File: src/rtl/iob_bootrom_rom_ctrl.sv
// Bootrom read controller: turns ren/raddr into a fixed-latency ROM access and a one-cycle rvalid pulse.
// Optional one-entry last-word cache enabled by defining IOB_BOOTROM_ROM_CTRL_CACHE_EN.
module iob_bootrom_rom_ctrl #(
  parameter int ADDR_W  = 10,
  parameter int DATA_W  = 32,
  parameter int MEM_LAT = 1
) (
  input  logic              clk_i,
  input  logic              cke_i,
  input  logic              rst_i,
  input  logic [ADDR_W-1:0] rom_raddr_i,
  input  logic              rom_ren_i,
  output logic [DATA_W-1:0] rom_rdata_o,
  output logic              rom_rvalid_o,
  output logic              rom_rready_o,
  output logic              mem_en_o,
  output logic [ADDR_W-1:0] mem_addr_o,
  input  logic [DATA_W-1:0] mem_rdata_i
);

  if (MEM_LAT < 1 || MEM_LAT > 4) begin : g_bad_mem_lat
    $error("iob_bootrom_rom_ctrl: MEM_LAT must be in 1..4");
  end

  localparam logic [1:0] LAT_M1 = 2'(MEM_LAT - 1);

  typedef enum logic {
    S_IDLE = 1'b0,
    S_BUSY = 1'b1
  } state_t;

  state_t            r_state;
  state_t            w_state_nxt;
  logic [1:0]        r_lat_cnt;
  logic [DATA_W-1:0] r_rdata;
  logic              r_rvalid;

  logic              w_accept;
  logic              w_hit;
  logic              w_miss;
  logic              w_capture;
  logic [DATA_W-1:0] w_hit_dat;

  // Reset wins over a coincident request, so it also suppresses the ROM enable.
  assign w_accept  = rom_ren_i & (r_state == S_IDLE) & cke_i & ~rst_i;
  assign w_miss    = w_accept & ~w_hit;
  assign w_capture = (r_state == S_BUSY) && (r_lat_cnt == 2'd0);

`ifdef IOB_BOOTROM_ROM_CTRL_CACHE_EN
  logic [ADDR_W-1:0] r_req_addr;
  logic [ADDR_W-1:0] r_tag;
  logic [DATA_W-1:0] r_cdata;
  logic              r_cvalid;

  assign w_hit     = w_accept & r_cvalid & (rom_raddr_i == r_tag);
  assign w_hit_dat = r_cdata;

  always_ff @(posedge clk_i) begin
    if (cke_i) begin
      if (rst_i) begin
        r_cvalid   <= 1'b0;
        r_tag      <= '0;
        r_cdata    <= '0;
        r_req_addr <= '0;
      end else begin
        if (w_miss) r_req_addr <= rom_raddr_i;
        if (w_capture) begin
          r_tag    <= r_req_addr;
          r_cdata  <= mem_rdata_i;
          r_cvalid <= 1'b1;
        end
      end
    end
  end
`else
  assign w_hit     = 1'b0;
  assign w_hit_dat = '0;
`endif

  assign rom_rready_o = (r_state == S_IDLE);
  assign rom_rvalid_o = r_rvalid;
  assign rom_rdata_o  = r_rdata;
  assign mem_en_o     = w_miss;
  assign mem_addr_o   = rom_raddr_i;

  always_comb begin
    w_state_nxt = r_state;
    case (r_state)
      S_IDLE:  if (w_miss) w_state_nxt = S_BUSY;
      S_BUSY:  if (r_lat_cnt == 2'd0) w_state_nxt = S_IDLE;
      default: w_state_nxt = S_IDLE;
    endcase
  end

  always_ff @(posedge clk_i) begin
    if (cke_i) begin
      if (rst_i) r_state <= S_IDLE;
      else       r_state <= w_state_nxt;
    end
  end

  always_ff @(posedge clk_i) begin
    if (cke_i) begin
      if (rst_i) begin
        r_lat_cnt <= 2'd0;
        r_rvalid  <= 1'b0;
        r_rdata   <= '0;
      end else begin
        r_rvalid <= 1'b0;
        if (w_miss) r_lat_cnt <= LAT_M1;
        else if (r_state == S_BUSY && r_lat_cnt != 2'd0) r_lat_cnt <= r_lat_cnt - 2'd1;
        if (w_capture) begin
          r_rdata  <= mem_rdata_i;
          r_rvalid <= 1'b1;
        end else if (w_hit) begin
          r_rdata  <= w_hit_dat;
          r_rvalid <= 1'b1;
        end
      end
    end
  end

endmodule

File: config.mk
export PLATFORM = ihp-sg13g2
export DESIGN_NAME = iob_bootrom_rom_ctrl
export DESIGN_NICKNAME = d
export VERILOG_FILES = /design/src/rtl/iob_bootrom_rom_ctrl.sv
export SDC_FILE = /design/constraint.sdc
export NUM_CORES = 1
export LEC_CHECK = 0
export ABC_AREA = 1
export BUFFER_PORTS_ARGS = -buffer_cell sg13g2_buf_2
export CORE_UTILIZATION = 30
export DETAILED_ROUTE_END_ITERATION = 16
export GPL_ROUTABILITY_DRIVEN = 0
export HOLD_SLACK_MARGIN = 0.06
export PLACE_DENSITY = 0.68
export SETUP_SLACK_MARGIN = 0.4
export SLEW_MARGIN = 5
export SYNTH_ARGS = -nofsm -noshare
export SYNTH_HDL_FRONTEND = slang
export SYNTH_SLANG_ARGS = --single-unit
File: constraint.sdc
create_clock -name clk_i -period 0.8 [get_ports clk_i]
set_input_delay 0.04 -clock clk_i [delete_from_list [all_inputs] [get_ports clk_i]]
set_output_delay 0.04 -clock clk_i [all_outputs]
set_load 0.05 [all_outputs]
==> results of run 1 <==
what timing repair did:
action | CTS | global route
setup endpoints to repair | 71 | 71
endpoints found under the hold margin | 34 | 35
pin swaps | 3 | 5
gates cloned | 0 | 0
setup buffers | 29 | 8
gates resized for setup | 125 | 30
layer usage:
layer | vias to the layer above | GRT usage, % | routed length, microns
Metal4 | 0 | 0 | 24
Metal2 | 580 | 14.86 | 4325
Metal5 | - | 0 | 0
Metal3 | 7 | 7.726 | 2735
Metal1 | 844 | - | -
state kept, by name (all words and copies together) (netlist names):
| signal | flops |
|---|---|
| r_lat_cnt | 2 |
| r_state | 1 |
| rom_rdata_o | 32 |
| rom_rvalid_o | 1 |
power groups by stage:
stage	combinational (W)	sequential [W]	clock, W
2_1_floorplan	0.000212	0.00283	0
6_report	0.000878	0.00268	0.000910
5_1_grt	0.000927	0.00268	0.00105
3_3_place_gp	0.000539	0.00265	0
4_1_cts	0.000794	0.00267	0.000967
3_5_place_dp	0.000548	0.00266	0
stage by stage:
step | cells | instance area [sq um]
2_1_floorplan | 216 | 3241
3_3_place_gp | 285 | 3877
3_5_place_dp | 286 | 3885
4_1_cts | 331 | 4966
5_1_grt | 339 | 5245
6_report | 339 | 5245
kinds of logic (layout without fill, tap and decap cells):
family | after synthesis | in the layout | synth area share, %
XOR/XNOR | 1 | 1 | 0.4914
buffers and inverters | 59 | 182 | 15.97
flip-flops | 36 | 36 | 59.71
AND/OR/NAND/NOR | 47 | 47 | 12.22
other | 1 | 36 | 0.2457
AO/OA/AOI/OAI | 37 | 37 | 11.36
cells in the final DEF, fill, tap and decap left out:
cell and count:
buf_4 10, buf_1 40, a21oi_1 1, inv_2 2, nand3_1 2, buf_16 6, inv_1 41, dfrbpq_1 2
xnor2_1 1, a21oi_2 1, buf_8 42, nand4_1 2, tiehi 36, nand2_1 8, inv_8 1, o21ai_1 35
buf_2 39, nor3_2 1, nand2_2 33, inv_4 1, dfrbpq_2 34, nor2_2 1
worst paths after layout:
kind / end / start / slack (ns) / depth (start not counted)
worst max-delay path: rom_rdata_o[28]$_SDFFCE_PP0P_ / r_state$_SDFFCE_PP0P_ / -0.1 / 8
worst min-delay path: rom_rdata_o[11]$_SDFFCE_PP0P_ / mem_rdata_i[11] / -0.01 / 3
worst max register to register: rom_rdata_o[28]$_SDFFCE_PP0P_ / r_state$_SDFFCE_PP0P_ / -0.1 / 8
worst min register to register: rom_rdata_o[20]$_SDFFCE_PP0P_ / rom_rdata_o[20]$_SDFFCE_PP0P_ / 0.30 / 2
critical path: stages (launching register included):
cell and delay, ns:
dfrbpq_2 0.22, inv_8 0.03, nor3_2 0.08, o21ai_1 0.11, buf_8 0.11, buf_16 0.08, buf_16 0.08, nand2_2 0.03
o21ai_1 0.05
layout make-up:
| class | count | area, sq um | area share [%] |
|---|---|---|---|
| multi-input cells | 85 | 840.1 | 16.02 |
| tie cells | 36 | 261.3 | 4.981 |
| clock buffers | 12 | 152.4 | 2.906 |
| repair buffers | 125 | 1900 | 36.22 |
| flip-flops and latches | 36 | 1825 | 34.80 |
| inverters | 41 | 244.9 | 4.670 |
| clock inverters | 4 | 21.77 | 0.4151 |
==> run metrics, run 1 <==
status=finished, violations left; failing checks=hold timing, setup timing; largest net degree at the start of global routing=9; switching part of the total=20.55%; clock buffer depth=2; vias in the first global route=1,511; Worst Hold Class=primary input to register; drt pass-1 iters=4; Yosys top cell by area=dfrbpq_1; setup TNS=-2.582 ns; DRT iter0 DRCs=43; dominant synthesized flop cell=dfrbpq_1; top-area cell type share of the netlist area=59.71%; Yosys cell types=15; CTS tree=done; RSZ-0062 raised after global routing=true; H-tree depth=3; hpwl dp=5176 microns; Layout Nets=380; Rel. slew slack=93.53%; Worst Setup Start Kind=register; Critical Path Fanout Max=8; worst-case vdd ir drop=7017 uV; Switch Pwr=0.0009174 W; max-cap viol count=0; Routed WL=7085 microns; Overall Power=0.004465 W; Port Buffers=70; grt ovf=0; vias per cell=4.221; clock latency on the worst-skew pair=0.22 ns; Initial Util=31.61%; Seq/Total Area, Yosys=59.71%; I/O pins=91; initial antenna violation count=0; fraction of layout cells with a size suffix above 1=50.44%; static leakage=311.8 nW; Avg Cell Area, Syn=16.32 sq um; Final Hold Violating Endpoints=19; Critical Path AT=1.00 ns; fmax=1114 MHz; first-pass GRT wire length=10,450 microns; Comb power frac=19.7%; max-fanout violation count=0; Synth top cells by count=nand2_1, inv_1, dfrbpq_1; Post-Syn Area=2954 sq um; # fillers=498; core region area=9344 sq um; synthesized flop and latch total=36; Seq pwr share=59.9%; most frequent cell after synthesis=nand2_1; worst-margin pin slew=0.1623 ns; crit path time final=0.8980 ns; top cells by area, synth=dfrbpq_1, o21ai_1, nand2_1; vias=1,431; clock root cell=buf_4; num rows=25; clock group share of total power=20.4%; # DRC=0; clk_skew=0.004756 ns; die height=134.2 microns; gr usage total=5.433%; Setup WS post-layout=-0.09796 ns; Tapcells=0; clock sinks=36; final critical-path share of the clock period=112.2%; die area=18,020 sq um; Critical Path RT=0.90 ns; CTS clk-pin slew, worst paths=0.04 ns; die extent in x=134.2 microns; total CTS buffers=9; critical path class=register to register; post-synthesis instance total=181; Area growth syn-to-layout=77.58%; Yosys Warn Count=1; Cell Pwr Density=851.3 nW/um^2; ANT nets after route=0; routed len/inst=20.90 microns; Util after Layout=56.14%; final setup fails=36; Worst Setup End Kind=register; internal power=0.003548 W; pre-CTS WS=-0.2606 ns; ant diodes=0; Max Slew Vio Count=0; Fin Hold WS=-0.01358 ns
(Power assumes the default switching activity.)
==> run 2, diff against run 1 <==
PLACE_DENSITY = 0.66   (was 0.68)
clock period = 1.03 ns   (was 0.8 ns; I/O delays follow)
==> run 2 against run 1 <==
Compared with the run above:
- the run now ends clean
- setup slack improved by 0.21 ns
- global-route usage about the same
- die area unchanged
- worst hold slack improved by 0.086 ns
- core utilization decreased by 0.60 points
- critical path type unchanged
- critical endpoint is now rom_rdata_o[6]$_SDFFCE_PP0P_
- highest routed layer is now Metal5
==> run metrics, run 2 (synthesized netlist as in run 1, its figures left out) <==
DRT iter0 DRCs=58 (+35%); fraction of layout cells with a size suffix above 1=36.18% (-14 points); clock sinks=36 (unchanged); clock latency on the worst-skew pair=0.22 ns (about the same); Critical Path AT=1.01 ns (about the same); vias in the first global route=1,566 (+3.6%); clock group share of total power=20.9% (+0.5 points); gr usage total=5.394% (-0.040 points); vias per cell=4.456 (+5.6%); most frequent cells in the layout=inv_1, buf_2, buf_8; grt ovf=0 (unchanged); clk_skew=0.004244 ns (-0.0005119 ns); Comb power frac=18.6% (-1.1 points); Critical Path Fanout Max=8 (unchanged); Port Buffers=70 (unchanged); worst-margin pin slew=0.1184 ns (-0.04392 ns); Cell Pwr Density=658.8 nW/um^2 (-23%); Buf/Inv on CP=3 (-1); Routed WL=7097 microns (+0.17%); H-tree depth=3 (unchanged); Worst Hold Class=primary input to register; Tapcells=0 (unchanged); RR Startpoint=r_state$_SDFFCE_PP0P_; static leakage=316.0 nW (+1.3%); Crit path largest cell delay=0.22 ns (about the same); routed len/inst=20.87 microns (-0.13%); max-cap viol count=0 (unchanged); final critical-path share of the clock period=89.08% (-23 points); hpwl dp=4754 microns (-8.1%); Rel. slew slack=95.28% (+1.8 points); clock buffer depth=2 (unchanged); worst-case vdd ir drop=15,480 uV (+120%); Final Hold Violating Endpoints=0 (-19); max-fanout violation count=0 (unchanged); Initial Util=31.61% (unchanged); setup TNS=0 ns (+2.582 ns); clock root cell=buf_4; Layout Nets=381 (+0.26%); Worst Setup End Kind=register; Overall Power=0.003419 W (-23%); hold path start=rst_i; I/O pins=91 (unchanged); RSZ-0062 raised after global routing=true; Util after Layout=55.53% (-0.60 points); CTS clk-pin slew, worst paths=0.05 ns (about the same); final setup fails=0 (-100%); Seq pwr share=60.6% (+0.7 points); ant diodes=0 (unchanged); die extent in x=134.2 microns (unchanged); critical path class=register to register; fmax=1090 MHz (-2.1%); drt pass-1 iters=4 (unchanged); die area=18,020 sq um (unchanged); vias=1,515 (+5.9%); total CTS buffers=9 (unchanged); Top delay family on crit path=buffers and inverters; CP Cell Sequence=inv_8 -> nor3_2 -> nand3_1 -> buf_8 -> buf_1 -> o21ai_1; switching part of the total=20.29% (-0.26 points); core region area=9344 sq um (unchanged); internal power=0.002725 W (-23%); largest net degree at the start of global routing=9 (unchanged); Worst Setup SP=r_state$_SDFFCE_PP0P_; CTS tree=done; Slowest cell on crit path=dfrbpq_2; die height=134.2 microns (unchanged); crit path time final=0.9175 ns (+0.01955 ns); Area growth syn-to-layout=75.68%; # fillers=490 (-1.6%); initial antenna violation count=0 (unchanged); num rows=25 (unchanged); Worst Setup Start Kind=register; ANT nets after route=0 (unchanged); Critical Path RT=1.12 ns (+0.22 ns); Max Slew Vio Count=0 (unchanged); # DRC=0 (unchanged); max reg flops=32 (unchanged); first-pass GRT wire length=10,420 microns (-0.34%); status=finished, final reports clean; Switch Pwr=0.0006935 W (-24%)
run 2: changes by cell type in the layout (fill, tap and decap cells not counted), sizes merged:
| cell | before | now |
|---|---|---|
| buf | 137 | 105 |
| dlygate4sd3 | 0 | 33 |
run 2: timing repair:
action,CTS,global route
hold buffers,33,0
resized for setup,42,71
cloned,0,0
setup endpoints to repair,52,71
setup buffers,10,1
pin swaps,3,3
hold endpoints to repair,35,0
run 2: area by class of cell:
cell class                      instances  area, sq um  share of cell area (%)
Clock buffer                           12        152.4                   2.937
Clock inverter                          4        21.77                  0.4196
Inverter                               41        239.5                   4.615
Multi-Input combinational cell         85        733.0                   14.13
Sequential cell                        36         1796                   34.62
Tie cell                               36        261.3                   5.035
Timing Repair Buffer                  126         1985                   38.25
run 2: worst paths after layout:
path	to	slack, ns	depth (start not counted)
worst max-delay path	rom_rdata_o[6]$_SDFFCE_PP0P_	0.11	6
worst min-delay path	r_lat_cnt[1]$_SDFFCE_PP0P_	0.07	4
worst max register to register	rom_rdata_o[6]$_SDFFCE_PP0P_	0.11	6
worst min register to register	rom_rdata_o[23]$_SDFFCE_PP0P_	0.31	2
run 2: layer usage:
metal	routed length, microns	global-route usage, %	part of all wire, %	vias to the layer above
Metal5	2	0	0.028	-
Metal4	228	0.3390	3.2	2
Metal3	2713	7.646	38	38
Metal2	4153	14.45	59	630
Metal1	-	-	-	845
run 2: per-stage QoR:
stage | cell area [sq um] | setup slack, ns | std cells | hold WS (ns)
floorplan | 3230 | 0.2356 | 216 | 0.1332
global placement | 3723 | 0.1140 | 280 | 0.1032
detailed placement | 3723 | 0.09556 | 280 | 0.1032
CTS | 4734 | 0.1362 | 339 | 0.06204
global route | 5189 | 0.03515 | 340 | 0.07014
finish | 5189 | 0.1125 | 340 | 0.07195
run 2: worst reg2reg max path: stages (launching register included):
cell and delay [ns]:
dfrbpq_2 0.22, inv_8 0.03, nor3_2 0.08, nand3_1 0.12
buf_8 0.12, buf_1 0.10, o21ai_1 0.12
run 2: power groups by stage:
stage / registers (W) / clock network, W / logic, W
6_report: 0.00207 / 0.000713 / 0.000635
5_1_grt: 0.00208 / 0.000806 / 0.000674
4_1_cts: 0.00204 / 0.000741 / 0.000525
3_5_place_dp: 0.00206 / 0 / 0.000392
3_3_place_gp: 0.00206 / 0 / 0.000387
2_1_floorplan: 0.00220 / 0 / 0.000163
==> run 3, diff against run 2 <==
BUFFER_PORTS_ARGS = -buffer_cell sg13g2_buf_1   (was -buffer_cell sg13g2_buf_2)
REMOVE_ABC_BUFFERS = 1   (was default)
==> run 3 against run 2 <==
Compared with the run above:
- clock skew down 0.0016 ns
- critical endpoint is now rom_rdata_o[30]$_SDFFCE_PP0P_
- worst hold slack better by 0.031 ns
- power up 0.33%
- sequential cell count unchanged
- die area unchanged
- global-route usage rose by 0.41 points
- non-clock buffer count increased by 2
- combinational power grew 6.8%
- register-to-register slack improved by 0.02 ns
==> run metrics, run 3 (synthesized netlist as in run 1, its figures left out) <==
status=finished, final reports clean; final setup fails=0 (unchanged); die area=18,020 sq um (unchanged); worst-case vdd ir drop=10,870 uV (-30%); Seq pwr share=60.7% (about the same); footprint of the multi-input gates=771.1 sq um (+5.2%); RSZ-0062 raised after global routing=true; Metal3 wire length=3108 microns (+15%); worst-margin pin slew=0.1617 ns (+0.04330 ns); Fin Hold WS=0.1033 ns (+0.03137 ns); # fillers=484 (-1.2%); core region area=9344 sq um (unchanged); fraction of layout cells with a size suffix above 1=33.63% (-2.5 points); Worst Setup Start Kind=register; Layout Nets=383 (+0.52%); I/O pins=91 (unchanged); Max Slew Vio Count=0 (unchanged); Register Area=1816 sq um (+1.1%); Critical Path Fanout Max=8 (unchanged); hpwl dp=5010 microns (+5.4%); routing usage on Metal2=15.05% (+0.60 points); die extent in x=134.2 microns (unchanged); clock buffer depth=2 (unchanged); grt ovf=0 (unchanged); num rows=25 (unchanged); vias per cell=4.699 (+5.5%); max-fanout violation count=0 (unchanged); Worst Setup End Kind=register; CTS clk-pin slew, worst paths=0.04 ns (about the same); Metal4 Track Usage GR=0% (-0.34 points); DRT Metal2 WL=4625 microns (+11%); total CTS buffers=9 (unchanged); clock latency on the worst-skew pair=0.23 ns (about the same); DRT iter0 DRCs=136 (+130%); initial antenna violation count=0 (unchanged); GRT Metal3 Usage=8.881% (+1.2 points); ant diodes=0 (unchanged); switching part of the total=20.54% (+0.25 points); critical path class=register to register; die height=134.2 microns (unchanged); routed len/inst=23.20 microns (+11%); Port Buffers=70 (unchanged); vias=1,593 (+5.1%); CTS tree=done; Routed WL=7864 microns (+11%); largest net degree at the start of global routing=9 (unchanged); internal power=0.002725 W (about the same); Switch Pwr=0.0007045 W (+1.6%); leading cell type in the layout, fill and taps excluded=buf_8; static leakage=311.0 nW (-1.6%); H-tree depth=3 (unchanged); # DRC=0 (unchanged); Cell Pwr Density=644.9 nW/um^2 (-2.1%); clock root cell=buf_4; Comb power frac=19.8% (+1.2 points); Initial Util=31.61% (unchanged); drt pass-1 iters=4 (unchanged); Util after Layout=56.91% (+1.4 points); Worst Hold Class=primary input to primary output; max reg flops=32 (unchanged); Critical Path RT=1.12 ns (about the same); clk_skew=0.002648 ns (-0.001596 ns); clock group share of total power=19.5% (-1.4 points); Critical Path AT=0.98 ns (-0.03 ns); Final Hold Violating Endpoints=0 (unchanged); GR peak layer=Metal2; max-cap viol count=0 (unchanged); first-pass GRT wire length=11,290 microns (+8.4%); wire length on Metal4=130 microns (-43%); Rel. slew slack=93.55% (-1.7 points); vias in the first global route=1,679 (+7.2%); crit path time final=0.8927 ns (-0.02483 ns); fmax=1120 MHz (+2.8%); clock sinks=36 (unchanged); gr usage total=5.802% (+0.41 points); ANT nets after route=0 (unchanged); most frequent cells in the layout=buf_8, inv_1, buf_1; final critical-path share of the clock period=86.67% (-2.4 points); Tapcells=0 (unchanged); Area growth syn-to-layout=80.04%
-- run 3: worst paths after layout --
check / start / to / slack [ns] / cells after the start
worst min register to register: rom_rvalid_o$_SDFFCE_PP0P_ / rom_rvalid_o$_SDFFCE_PP0P_ / 0.30 / 2
worst max-delay path: r_state$_SDFFCE_PP0P_ / rom_rdata_o[30]$_SDFFCE_PP0P_ / 0.14 / 6
worst max register to register: r_state$_SDFFCE_PP0P_ / rom_rdata_o[30]$_SDFFCE_PP0P_ / 0.14 / 6
worst min-delay path: rom_raddr_i[0] / mem_addr_o[0] / 0.10 / 0
-- run 3: through the flow --
stage	setup TNS (ns)	setup slack, ns	cell area, sq um	cells	power [W]
2_1_floorplan	-12.82	-0.3915	2965	198	0.002291
3_3_place_gp	0	0.1222	3594	280	0.002414
3_5_place_dp	0	0.06289	3594	280	0.002422
4_1_cts	0	0.1444	4808	336	0.003293
5_1_grt	0	0.08700	5318	339	0.003562
6_report	0	0.1373	5318	339	0.003430
-- run 3: area by class of cell --
class                           instances  area share [%]
Clock inverter                          4          0.4094
Timing Repair Buffer                  128           39.20
Multi-Input combinational cell         85           14.50
Clock buffer                            9           2.457
Tie cell                               36           4.913
Sequential cell                        36           34.15
Inverter                               41           4.367
-- run 3: worst max-delay path, cell delays in order, from the launching register on --
cell	delay, ns
dfrbpq_2	0.20
inv_4	0.03
nor3_2	0.08
nand3_1	0.11
buf_2	0.13
buf_8	0.09
o21ai_1	0.11
-- run 3: routing by layer --
metal,vias to the layer above,part of all wire (%)
Metal1,848,-
Metal2,713,59
Metal3,32,40
Metal4,0,1.7
Metal5,-,0
-- run 3: power by group through the flow --
stage | logic, W | registers, W | clock network (W)
detailed placement | 0.000362 | 0.00206 | 0
CTS | 0.000553 | 0.00204 | 0.000695
global route | 0.000715 | 0.00209 | 0.000760
floorplan | 0.0000925 | 0.00220 | 0
finish | 0.000678 | 0.00208 | 0.000670
global placement | 0.000357 | 0.00206 | 0
-- run 3: repair_timing --
| item | in CTS | in global routing |
|---|---|---|
| hold buffers | 32 | 0 |
| setup buffers | 11 | 3 |
| setup endpoints to repair | 71 | 71 |
| resized for setup | 102 | 82 |
| gates cloned | 0 | 0 |
| endpoints found under the hold margin | 32 | 0 |
| pin swaps | 7 | 6 |
